--- src/rtl/perceptron_pkg.sv ---
// Shared state encoding and default sizing for the perceptron training controller.
// Latency: none, types and constants only.
// Backpressure: none.
package perceptron_pkg;

  localparam int N_IN_DEF  = 16;
  localparam int DEPTH_DEF = 8;
  localparam int EPW_DEF   = 8;

  typedef enum logic [2:0] {
    ST_IDLE,
    ST_ISSUE,
    ST_WAIT,
    ST_CMP,
    ST_UPD,
    ST_EPOCH,
    ST_DONE
  } state_e;

endpackage

--- src/rtl/perceptron_train_ctrl_if.sv ---
// Sample stream plus datapath channels between host, controller and perceptron datapath.
// Latency: wires only.
// Backpressure: s_valid/s_ready on samples; the datapath channels are strobes with no stall.
interface perceptron_train_ctrl_if
  import perceptron_pkg::*;
#(
  parameter int N_IN = N_IN_DEF
);

  logic            s_valid;
  logic            s_ready;
  logic [N_IN-1:0] s_x;
  logic            s_label;

  logic            dp_valid;
  logic [N_IN-1:0] dp_x;
  logic            dp_class_valid;
  logic            dp_class;

  logic            wupd_valid;
  logic            wupd_inc;
  logic [N_IN-1:0] wupd_mask;

  // Environment side: host sample source and the perceptron datapath.
  modport master (
    output s_valid, s_x, s_label, dp_class_valid, dp_class,
    input  s_ready, dp_valid, dp_x, wupd_valid, wupd_inc, wupd_mask
  );

  // Controller side.
  modport slave (
    input  s_valid, s_x, s_label, dp_class_valid, dp_class,
    output s_ready, dp_valid, dp_x, wupd_valid, wupd_inc, wupd_mask
  );

endinterface

--- src/rtl/perceptron_sample_buf.sv ---
// Labelled-sample register file: append-only writes at count, indexed combinational read.
// Latency: write visible one cycle after wr_en_i; read is combinational.
// Backpressure: full_o set at DEPTH entries; writes while full are dropped.
module perceptron_sample_buf
  import perceptron_pkg::*;
#(
  parameter  int N_IN  = N_IN_DEF,
  parameter  int DEPTH = DEPTH_DEF,
  localparam int IW    = $clog2(DEPTH),
  localparam int CW    = $clog2(DEPTH + 1)
) (
  input  logic            clk,
  input  logic            rst_n,
  input  logic            wr_en_i,
  input  logic [N_IN-1:0] wr_x_i,
  input  logic            wr_label_i,
  input  logic            clr_i,
  input  logic [IW-1:0]   rd_idx_i,
  output logic [N_IN-1:0] rd_x_o,
  output logic            rd_label_o,
  output logic [CW-1:0]   count_o,
  output logic            full_o
);

  logic [N_IN-1:0]  x_mem_q [DEPTH];
  logic [DEPTH-1:0] lbl_mem_q;
  logic [CW-1:0]    count_q;
  logic [CW-1:0]    count_d;
  logic             wr_ok;

  assign full_o = (count_q == CW'(DEPTH));
  assign wr_ok  = wr_en_i && !full_o && !clr_i;

  // Occupancy next-state: a clear wins over a same-cycle write.
  always_comb begin
    count_d = count_q;
    if (clr_i) begin
      count_d = '0;
    end else if (wr_ok) begin
      count_d = count_q + CW'(1);
    end
  end

  // Occupancy register; reset empties the buffer.
  always_ff @(posedge clk) begin
    if (!rst_n) begin
      count_q <= '0;
    end else begin
      count_q <= count_d;
    end
  end

  // Storage needs no reset: entries at or above count_q are never read.
  always_ff @(posedge clk) begin
    if (wr_ok) begin
      x_mem_q[count_q[IW-1:0]]   <= wr_x_i;
      lbl_mem_q[count_q[IW-1:0]] <= wr_label_i;
    end
  end

  assign rd_x_o     = x_mem_q[rd_idx_i];
  assign rd_label_o = lbl_mem_q[rd_idx_i];
  assign count_o    = count_q;

endmodule

--- src/rtl/perceptron_train_ctrl.sv ---
// Perceptron training sequencer: replays buffered samples per epoch, issues weight updates on misclassification.
// Latency: start to first dp_valid 1 cycle; >=3 cycles per sample (+1 with update) plus datapath latency.
// Backpressure: samples accepted only in IDLE while not full; waits indefinitely for the datapath result.
module perceptron_train_ctrl
  import perceptron_pkg::*;
#(
  parameter  int N_IN  = N_IN_DEF,
  parameter  int DEPTH = DEPTH_DEF,
  parameter  int EPW   = EPW_DEF,
  localparam int IW    = $clog2(DEPTH),
  localparam int CW    = $clog2(DEPTH + 1)
) (
  input  logic                      clk,
  input  logic                      rst_n,
  perceptron_train_ctrl_if.slave    bus,
  input  logic                      start,
  input  logic                      abort,
  input  logic                      clear,
  input  logic [EPW-1:0]            max_epochs,
  output logic                      busy,
  output logic                      done,
  output logic                      converged,
  output logic [EPW-1:0]            epoch_cnt,
  output logic [CW-1:0]             err_cnt
);

  state_e          state_q;
  logic [IW-1:0]   idx_q;
  logic [EPW-1:0]  limit_q;
  logic [EPW-1:0]  epoch_q;
  logic [CW-1:0]   err_q;
  logic            conv_q;
  logic            label_q;
  logic            class_q;
  logic            dp_valid_q;
  logic [N_IN-1:0] dp_x_q;
  logic            wupd_valid_q;
  logic            wupd_inc_q;
  logic [N_IN-1:0] wupd_mask_q;

  logic [N_IN-1:0] rd_x;
  logic            rd_label;
  logic [CW-1:0]   count;
  logic            full;
  logic [IW-1:0]   rd_idx;
  logic            idle_or_done;
  logic            go;
  logic            buf_clr;
  logic            last;
  logic [EPW-1:0]  epoch_inc;
  logic [CW-1:0]   err_inc;

  assign idle_or_done = (state_q == ST_IDLE) || (state_q == ST_DONE);
  // abort beats start; an empty buffer makes start a no-op.
  assign go           = idle_or_done && start && !abort && (count != '0);
  // start beats clear; clear is ignored while training.
  assign buf_clr      = idle_or_done && clear && !go;
  assign bus.s_ready  = (state_q == ST_IDLE) && !full;
  assign last         = (CW'(idx_q) == count - CW'(1));
  // From CMP/UPD the next sample is idx+1; every other entry into ISSUE starts a pass at 0.
  assign rd_idx       = ((state_q == ST_CMP) || (state_q == ST_UPD)) ? idx_q + IW'(1) : '0;
  assign epoch_inc    = (epoch_q == '1) ? epoch_q : epoch_q + EPW'(1);
  assign err_inc      = (err_q == '1) ? err_q : err_q + CW'(1);

  perceptron_sample_buf #(
    .N_IN  (N_IN),
    .DEPTH (DEPTH)
  ) u_buf (
    .clk        (clk),
    .rst_n      (rst_n),
    .wr_en_i    (bus.s_valid && bus.s_ready),
    .wr_x_i     (bus.s_x),
    .wr_label_i (bus.s_label),
    .clr_i      (buf_clr),
    .rd_idx_i   (rd_idx),
    .rd_x_o     (rd_x),
    .rd_label_o (rd_label),
    .count_o    (count),
    .full_o     (full)
  );

  // Training FSM; strobes are set on the transition so they are high exactly while in ISSUE/UPD.
  always_ff @(posedge clk) begin
    if (!rst_n) begin
      state_q      <= ST_IDLE;
      idx_q        <= '0;
      limit_q      <= '0;
      epoch_q      <= '0;
      err_q        <= '0;
      conv_q       <= 1'b0;
      label_q      <= 1'b0;
      class_q      <= 1'b0;
      dp_valid_q   <= 1'b0;
      dp_x_q       <= '0;
      wupd_valid_q <= 1'b0;
      wupd_inc_q   <= 1'b0;
      wupd_mask_q  <= '0;
    end else begin
      dp_valid_q   <= 1'b0;
      wupd_valid_q <= 1'b0;
      if (abort) begin
        state_q <= ST_IDLE;
      end else begin
        case (state_q)
          ST_IDLE, ST_DONE: begin
            if (go) begin
              state_q    <= ST_ISSUE;
              idx_q      <= '0;
              epoch_q    <= '0;
              err_q      <= '0;
              conv_q     <= 1'b0;
              limit_q    <= (max_epochs == '0) ? EPW'(1) : max_epochs;
              dp_valid_q <= 1'b1;
              dp_x_q     <= rd_x;
              label_q    <= rd_label;
            end else if ((state_q == ST_DONE) && clear) begin
              state_q <= ST_IDLE;
            end
          end
          ST_ISSUE: state_q <= ST_WAIT;
          ST_WAIT: begin
            if (bus.dp_class_valid) begin
              class_q <= bus.dp_class;
              state_q <= ST_CMP;
            end
          end
          ST_CMP, ST_UPD: begin
            if ((state_q == ST_CMP) && (class_q != label_q)) begin
              state_q      <= ST_UPD;
              err_q        <= err_inc;
              wupd_valid_q <= 1'b1;
              wupd_inc_q   <= label_q;
              wupd_mask_q  <= dp_x_q;
            end else if (last) begin
              state_q <= ST_EPOCH;
            end else begin
              state_q    <= ST_ISSUE;
              idx_q      <= idx_q + IW'(1);
              dp_valid_q <= 1'b1;
              dp_x_q     <= rd_x;
              label_q    <= rd_label;
            end
          end
          ST_EPOCH: begin
            epoch_q <= epoch_inc;
            if (err_q == '0) begin
              state_q <= ST_DONE;
              conv_q  <= 1'b1;
            end else if (epoch_inc >= limit_q) begin
              state_q <= ST_DONE;
            end else begin
              state_q    <= ST_ISSUE;
              idx_q      <= '0;
              err_q      <= '0;
              dp_valid_q <= 1'b1;
              dp_x_q     <= rd_x;
              label_q    <= rd_label;
            end
          end
          default: state_q <= ST_IDLE;
        endcase
      end
    end
  end

  assign bus.dp_valid   = dp_valid_q;
  assign bus.dp_x       = dp_x_q;
  assign bus.wupd_valid = wupd_valid_q;
  assign bus.wupd_inc   = wupd_inc_q;
  assign bus.wupd_mask  = wupd_mask_q;
  assign busy           = !idle_or_done;
  assign done           = (state_q == ST_DONE);
  assign converged      = conv_q;
  assign epoch_cnt      = epoch_q;
  assign err_cnt        = err_q;

endmodule

--- src/flat_wrapper.sv ---
// flat-port wrapper written by rule: the top's interface ports become plain ports
module perceptron_train_ctrl_flat import perceptron_pkg::*;
#(
  parameter  int N_IN  = N_IN_DEF,
  parameter  int DEPTH = DEPTH_DEF,
  parameter  int EPW   = EPW_DEF,
  localparam int IW    = $clog2(DEPTH),
  localparam int CW    = $clog2(DEPTH + 1)
)
  (clk, rst_n, start, abort, clear, max_epochs, busy, done, converged, epoch_cnt, err_cnt, bus_s_valid, bus_s_x, bus_s_label, bus_dp_class_valid, bus_dp_class, bus_s_ready, bus_dp_valid, bus_dp_x, bus_wupd_valid, bus_wupd_inc, bus_wupd_mask);
  perceptron_train_ctrl_if #(.N_IN(N_IN)) bus_i ();
  input  logic clk;
  input  logic rst_n;
  input  logic start;
  input  logic abort;
  input  logic clear;
  input  logic [EPW-1:0] max_epochs;
  output logic busy;
  output logic done;
  output logic converged;
  output logic [EPW-1:0] epoch_cnt;
  output logic [CW-1:0] err_cnt;
  input wire logic [$bits(bus_i.s_valid)-1:0] bus_s_valid;
  input wire logic [$bits(bus_i.s_x)-1:0] bus_s_x;
  input wire logic [$bits(bus_i.s_label)-1:0] bus_s_label;
  input wire logic [$bits(bus_i.dp_class_valid)-1:0] bus_dp_class_valid;
  input wire logic [$bits(bus_i.dp_class)-1:0] bus_dp_class;
  output wire logic [$bits(bus_i.s_ready)-1:0] bus_s_ready;
  output wire logic [$bits(bus_i.dp_valid)-1:0] bus_dp_valid;
  output wire logic [$bits(bus_i.dp_x)-1:0] bus_dp_x;
  output wire logic [$bits(bus_i.wupd_valid)-1:0] bus_wupd_valid;
  output wire logic [$bits(bus_i.wupd_inc)-1:0] bus_wupd_inc;
  output wire logic [$bits(bus_i.wupd_mask)-1:0] bus_wupd_mask;
  assign bus_i.s_valid = bus_s_valid;
  assign bus_i.s_x = bus_s_x;
  assign bus_i.s_label = bus_s_label;
  assign bus_i.dp_class_valid = bus_dp_class_valid;
  assign bus_i.dp_class = bus_dp_class;
  assign bus_s_ready = bus_i.s_ready;
  assign bus_dp_valid = bus_i.dp_valid;
  assign bus_dp_x = bus_i.dp_x;
  assign bus_wupd_valid = bus_i.wupd_valid;
  assign bus_wupd_inc = bus_i.wupd_inc;
  assign bus_wupd_mask = bus_i.wupd_mask;
  perceptron_train_ctrl #(.N_IN(N_IN), .DEPTH(DEPTH), .EPW(EPW)) u_core (.clk(clk), .rst_n(rst_n), .bus(bus_i), .start(start), .abort(abort), .clear(clear), .max_epochs(max_epochs), .busy(busy), .done(done), .converged(converged), .epoch_cnt(epoch_cnt), .err_cnt(err_cnt));
endmodule
--- config.mk ---
export PLATFORM = asap7
export DESIGN_NAME = perceptron_train_ctrl_flat
export DESIGN_NICKNAME = d
export VERILOG_FILES = /design/src/rtl/perceptron_pkg.sv /design/src/rtl/perceptron_train_ctrl_if.sv /design/src/rtl/perceptron_sample_buf.sv /design/src/rtl/perceptron_train_ctrl.sv /design/src/flat_wrapper.sv
export SDC_FILE = /design/constraint.sdc
export NUM_CORES = 1
export LEC_CHECK = 0
export BUFFER_PORTS_ARGS = -buffer_cell BUFx4_ASAP7_75t_R
export CORE_MARGIN = 1
export CORE_UTILIZATION = 56
export CORNER = WC
export CTS_BUF_LIST = BUFx4_ASAP7_75t_R
export DETAILED_ROUTE_END_ITERATION = 12
export GPL_TIMING_DRIVEN = 0
export HOLD_SLACK_MARGIN = 12.0
export PLACE_DENSITY = 0.8
export SETUP_SLACK_MARGIN = 40.0
export SYNTH_ARGS = -nofsm -noshare
export SYNTH_HDL_FRONTEND = slang
export SYNTH_SLANG_ARGS = --single-unit
--- constraint.sdc ---
# times in ps, capacitances in fF
create_clock -name clk -period 540 [get_ports clk]
set_input_delay 108 -clock clk [delete_from_list [all_inputs] [get_ports clk]]
set_output_delay 108 -clock clk [all_outputs]
set_load 10 [all_outputs]
Yosys cells after proc, flatten, opt, wreduce, memory -nomap -nowiden
Memory sizes are Yosys's and may differ from the RTL's.
Index checks and enable logic that the tools add are counted.
- output and inout bits: 51
- RAM bits: 128
- memories: 1
- bits in registers: 76
- logic and storage cells: 141
- bitwise operators: 3
- add/subtract/negate cells: 5
- muxes and demuxes: 54
- reductions and logical operators: 38
- magnitude comparators: 4
- eq/ne operators: 21
- memory list (memory ; words ; bits a word ; rd ports ; clocked after Yosys merged registers in ; wr ports ; RTL line ; RTL):
    u_core.u_buf.x_mem_q ; 8 ; 16 ; 1 ; 0 ; 1 ; perceptron_sample_buf.sv:25 ; logic [N_IN-1:0] x_mem_q [DEPTH];
- operator list (cell ; count):
    two-way mux 16 bit ; 5
    one-hot mux 16 bit (3 select lines) ; 1
    two-way mux 3 bit ; 13
    two-way mux 8 bit ; 3
    two-way mux 4 bit ; 5
    two-way mux 1 bit ; 17
    one-hot mux 8 bit (2 select lines) ; 1
    one-hot mux 3 bit (5 select lines) ; 1
    AND reduction 7 bit ; 2
    logical AND 1 bit ; 12
    != test 2 bit, second input constant ; 6
    one-hot mux 4 bit (3 select lines) ; 1
    AND reduction 3 bit ; 4
    equality test 3 bit, second input constant ; 3
    one-hot mux 3 bit (3 select lines) ; 1
    adder 4 x 1 -> 4 bit, second input constant ; 2
    adder 8 x 1 -> 8 bit, second input constant ; 1
    bitwise mux 8 bit ; 1
    equality test 4 bit, second input constant ; 2
    equality test 8 bit, second input constant ; 1
    >= comparator 8 bit ; 1
    logical NOT 8 bit ; 1
    < comparator 3 x 4 -> 1 bit, second input constant ; 2
    OR reduction 2 bit ; 4
    24 further kinds ; 35

Depth between registers and ports, before layout
- word-level depth: 11
- mapped depth: 13
- mapped depth without buffers: 9

By module
Synthesis repeated with hierarchy kept, for this count alone.
- cell total of the unflattened synthesis: 1226
- area, all modules: 152.769 µm²
- modules (own cells, without submodules) (module ; cells an instance ; times used ; area an instance (µm²)):
    perceptron_sample_buf ; 720 ; 1 ; 94.872
    perceptron_train_ctrl ; 506 ; 1 ; 57.897

Worst setup path before layout
Ideal clock, no wire load.
- kind: register -> register
- from: reg u_core.u_buf.count_q[1] (netlist: u_core.u_buf.count_o[1])
- to: mem u_core.u_buf.x_mem_q[3][4] (netlist bit)
- arrival: 617.1 ps
- path slack: -105.5 ps
- library setup time: 28.4 ps
- stages on the path, launching flop included: 14
- cell sequence: DFFHQNx1 > BUFx2 > INVx1 > OR4x1 > AND4x1 > BUFx2 > AND2x2 > NAND2x1 > OR3x1 > OR2x2 > BUFx2 > BUFx2 > NAND2x1 > OA21x2
- cells in the longest elaborated chain, start to end: 8
- ends and longest elaborated chain (item ; RTL line ; RTL):
    start, declared ; perceptron_sample_buf.sv:27 ; logic [CW-1:0] count_q;
    start signal, assigned ; perceptron_sample_buf.sv:49 ; count_q <= count_d;
    equality test 4 bit ; perceptron_sample_buf.sv:31 ; assign full_o = (count_q == CW'(DEPTH));
    logical NOT 1 bit ; perceptron_train_ctrl.sv:58 ; assign bus.s_ready = (state_q == ST_IDLE) && !full;
    logical AND 1 bit ; perceptron_train_ctrl.sv:58 ;
    via bus_s_ready ; flat_wrapper.sv:28 ; output wire logic [$bits(bus_i.s_ready)-1:0] bus_s_ready;
    logical AND 1 bit ; perceptron_train_ctrl.sv:71 ; .wr_en_i (bus.s_valid && bus.s_ready),
    logical AND 1 bit (2 in a row) ; perceptron_sample_buf.sv:32 ; assign wr_ok = wr_en_i && !full_o && !clr_i;
    two-way mux 1 bit ; perceptron_sample_buf.sv:55 ; if (wr_ok) begin
    two-way mux 1 bit (implied by the code) ; perceptron_sample_buf.sv:56 ; x_mem_q[count_q[IW-1:0]] <= wr_x_i;
    end, declared ; perceptron_sample_buf.sv:25 ;
The timed path passes the listed nets, and every way through them passes these cells.

Worst setup path after layout
- from: reg u_core.epoch_q[3] (netlist: u_core.epoch_cnt[3])
- to: reg u_core.state_q[0]
- cells in the longest elaborated chain, start to end: 6
- ends and longest elaborated chain (item ; RTL line ; RTL):
    start, declared ; perceptron_train_ctrl.sv:30 ; logic [EPW-1:0] epoch_q;
    start signal, assigned ; perceptron_train_ctrl.sv:145 ; epoch_q <= epoch_inc;
    adder 8 x 1 -> 8 bit / equality test 8 bit (equally long branches) ; perceptron_train_ctrl.sv:62 ; assign epoch_inc = (epoch_q == '1) ? epoch_q : epoch_q + EPW'(1);
    two-way mux 8 bit * ; perceptron_train_ctrl.sv:62 ;
    >= comparator 8 bit * ; perceptron_train_ctrl.sv:149 ; end else if (epoch_inc >= limit_q) begin
    two-way mux 3 bit * ; perceptron_train_ctrl.sv:149 ;
    two-way mux 3 bit * ; perceptron_train_ctrl.sv:146 ; if (err_q == '0) begin
    one-hot mux 3 bit (5 select lines) * ; perceptron_train_ctrl.sv:104 ; case (state_q)
    end signal, assigned ; perceptron_train_ctrl.sv:107 ; state_q <= ST_ISSUE;
    end signal, assigned ; perceptron_train_ctrl.sv:147 ; state_q <= ST_DONE;
    end signal, assigned ; perceptron_train_ctrl.sv:150 ; state_q <= ST_DONE;
    end, declared ; perceptron_train_ctrl.sv:27 ; state_e state_q;
Mark *: on every way between the ends. The rest lies on a longest branch, timed or not.
A chain may end at the register's enable or synchronous reset.

==> out/results.ini <==
[status]
status=finished, violations left
violations=negative setup slack

[global_route]
grt_overflow_total=0
first_global_vias=10600
gr-usage-all-layers_pct=13.0
grt_max_degree=11
grt_pass1_wl_um=5420

[placement]
dpl.hpwl_um=2380
io_buffers=83
place_ws_ps=-116
place_congestion=0.558

[die]
start_util_pct=56.8
core_um2=256
fp.dieW_um=18.1
die_area_um2=329
num_rows=59
die_h_um=18.1
ioPinCount=84

[logic_synthesis]
syn_nets=1211
yosysSeqAreaShare_pct=40.8
synth_cells=1178
syn_area_um2=146
ys_warn_count=1
syn_avg_cell_area_um2=0.124
synth_seq_cells=204
synth.distinct_cells=32

[final_layout]
nets=1441
areaGrowthSynthToFinish_pct=32.4
drive_above_1_share_pct=49.8
fin_util_pct=75.3
mostFrequentLayoutCells=DFFHQNx1 (204), AO21x1 (153), BUFx4 (135)
multi_input_area_um2=80.1
antenna_cells=0
layout.cells.most_common=DFFHQNx1
area.sequential_um2=59.5
fill_cells=1131

[timing]
fin_crit_sh_pct=118
skew_ps=10.2
slew_headroom_pct=65.8
worst_pin_slew_ps=109
maxClockFrequency_ghz=1.57
hold_violations=0
slew_violations=0
setup_viol=166
fin_ws_ps=-97.5
min_period_ps=638
fin_setup_tns_ps=-6693
rsz0062_at_grt=true

[worst_setup_path]
worstPathRequired_ps=675
crit_type=reg2reg
end_kind=flop
worstPathArrival_ps=772
cp_max_fo=5
startpoint_type=flop

[job]
cap_violations=0

[clock_tree]
h-tree-depth=2
cts_tree=built
clkSinkCount=204
cts-root-buf=BUFx4
clockBufferDepth=3
cts_made_buffers=38
cts_hold_buf=0
insertion_delay_ps=140
clk_pin_slew_worst_paths_ps=26

[drt]
wl_per_cell_um=2.31
via_count=11300
wl_um=3580
drt_iter0_markers=242
ant_nets=0
drc=0
firstDrtPassIters=4
avgViaCountPerCell=7.28

[pwr]
ir_drop_mv=2.19
p_leak_nw=3390
cellPowerDensity_mw_per_mm2=4200

[min_path]
hold_class=in2reg

final cells by class:
type | count | share of cell area, %
Buffer | 119 | 7.78
Inverter | 111 | 2.63
Clock buffer | 57 | 3.01
Tap cell | 118 | 1.78
Multi-Input combinational cell | 744 | 41.5
Sequential cell | 204 | 30.8
Clock inverter | 7 | 0.219
Timing Repair Buffer | 190 | 12.2
path summary, 6_finish.rpt:
path,start,end,depth (start not counted),slack (ps)
max reg2reg,u_core.epoch_cnt[3],u_core.state_q[0],14,-98
min reg2reg,u_core.u_buf.x_mem_q[3][2],u_core.u_buf.x_mem_q[3][2],2,101
max,u_core.epoch_cnt[3],u_core.state_q[0],14,-98
min,bus_s_x[0],u_core.u_buf.x_mem_q[2][0],2,23
kinds of logic (layout without fill, tap and decap cells):
kind of cell             after synthesis  count (layout)  share of synthesized area [%]
AO/OA/AOI/OAI                        344             344                           24.5
adder cells (fa/ha/maj)                1               1                         0.0901
AND/OR/NAND/NOR                      388             388                           23.9
buffers and inverters                230             484                           9.43
XOR/XNOR                              11              11                           1.21
flip-flops                           204             204                           40.8
worst max-delay path, cell delays in order, from the launching register on:
cell and delay, ps:
DFFHQNx1 75, BUFx3 38, OR4x1 78, OR5x1 73, OA211x2 55, OA21x2 31, OR2x2 39, AND4x2 31
BUFx2 28, BUFx3 27, BUFx6f 24, BUFx6f 25, AO21x1 36, OR3x1 44, AND3x1 27
state kept, by name, indices dropped and copies added, names as in the netlist, 3 cells and up:
register	cells
u_core.u_buf.x_mem_q	128
u_core.bus.dp_x	16
u_core.bus.wupd_mask	16
u_core.state_q	3
u_core.limit_q	8
u_core.u_buf.lbl_mem_q	8
u_core.err_cnt	4
u_core.idx_q	3
u_core.epoch_cnt	8
u_core.u_buf.count_o	4
metal layers:
metal	GRT usage (%)	up-vias	share of wire [%]	routed length, um
M1	-	4374	-	-
M2	27.8	6109	34	1230
M3	28.5	687	52	1860
M4	3.19	111	11	382
M5	3.34	4	3.0	109
M6	0	0	0.028	1
M7	0	-	0	0
Yosys cell counts, drive strengths merged:
| master | count | area [um^2] |
|---|---|---|
| DFFHQN | 204 | 59.5 |
| NOR2 | 154 | 13.5 |
| AO21 | 153 | 13.4 |
| BUF | 119 | 8.88 |
| INV | 111 | 4.86 |
| NAND2 | 87 | 7.61 |
| OA211 | 80 | 9.33 |
| OA21 | 54 | 5.51 |
| AND2 | 47 | 4.11 |
| OR3 | 36 | 3.15 |
| OAI21 | 24 | 2.80 |
| AND3 | 23 | 2.01 |
| AO221 | 19 | 2.77 |
| OR2 | 13 | 1.14 |
| AND4 | 10 | 1.04 |
| XNOR2 | 7 | 1.12 |
| OR4 | 6 | 0.612 |
| NAND3 | 5 | 0.802 |
| AO32 | 4 | 0.467 |
| XOR2 | 4 | 0.642 |
| AO22 | 3 | 0.394 |
| AOI21 | 3 | 0.350 |
| NOR3 | 3 | 0.481 |
| OR5 | 3 | 0.350 |
| OA22 | 2 | 0.292 |
| AND5 | 1 | 0.117 |
| AO211 | 1 | 0.233 |
| MAJ | 1 | 0.131 |
| OAI22 | 1 | 0.146 |
stage by stage:
step	power [mW]	std cells	hold WS (ps)	cell area, um^2
2_1_floorplan	0.513	1178	98.6	155
3_5_place_dp	0.533	1379	100	167
4_1_cts	0.804	1534	21.3	188
5_1_grt	0.830	1550	15.5	193
3_3_place_gp	0.531	1379	101	167
6_report	0.811	1550	23.0	193
report_power, final:
part | total (mW) | switching [mW] | internal (mW)
registers | 0.419 | 0.0250 | 0.393
clock network | 0.278 | 0.129 | 0.149
logic | 0.114 | 0.0422 | 0.0688
total | 0.811 | 0.196 | 0.611
repair_timing:
action	CTS	global route
setup buffers	74	13
endpoints found under the setup margin	179	194
pin swaps	35	25
resized for setup	155	76
cloned	17	3
Power figures use the tool's default switching activity.
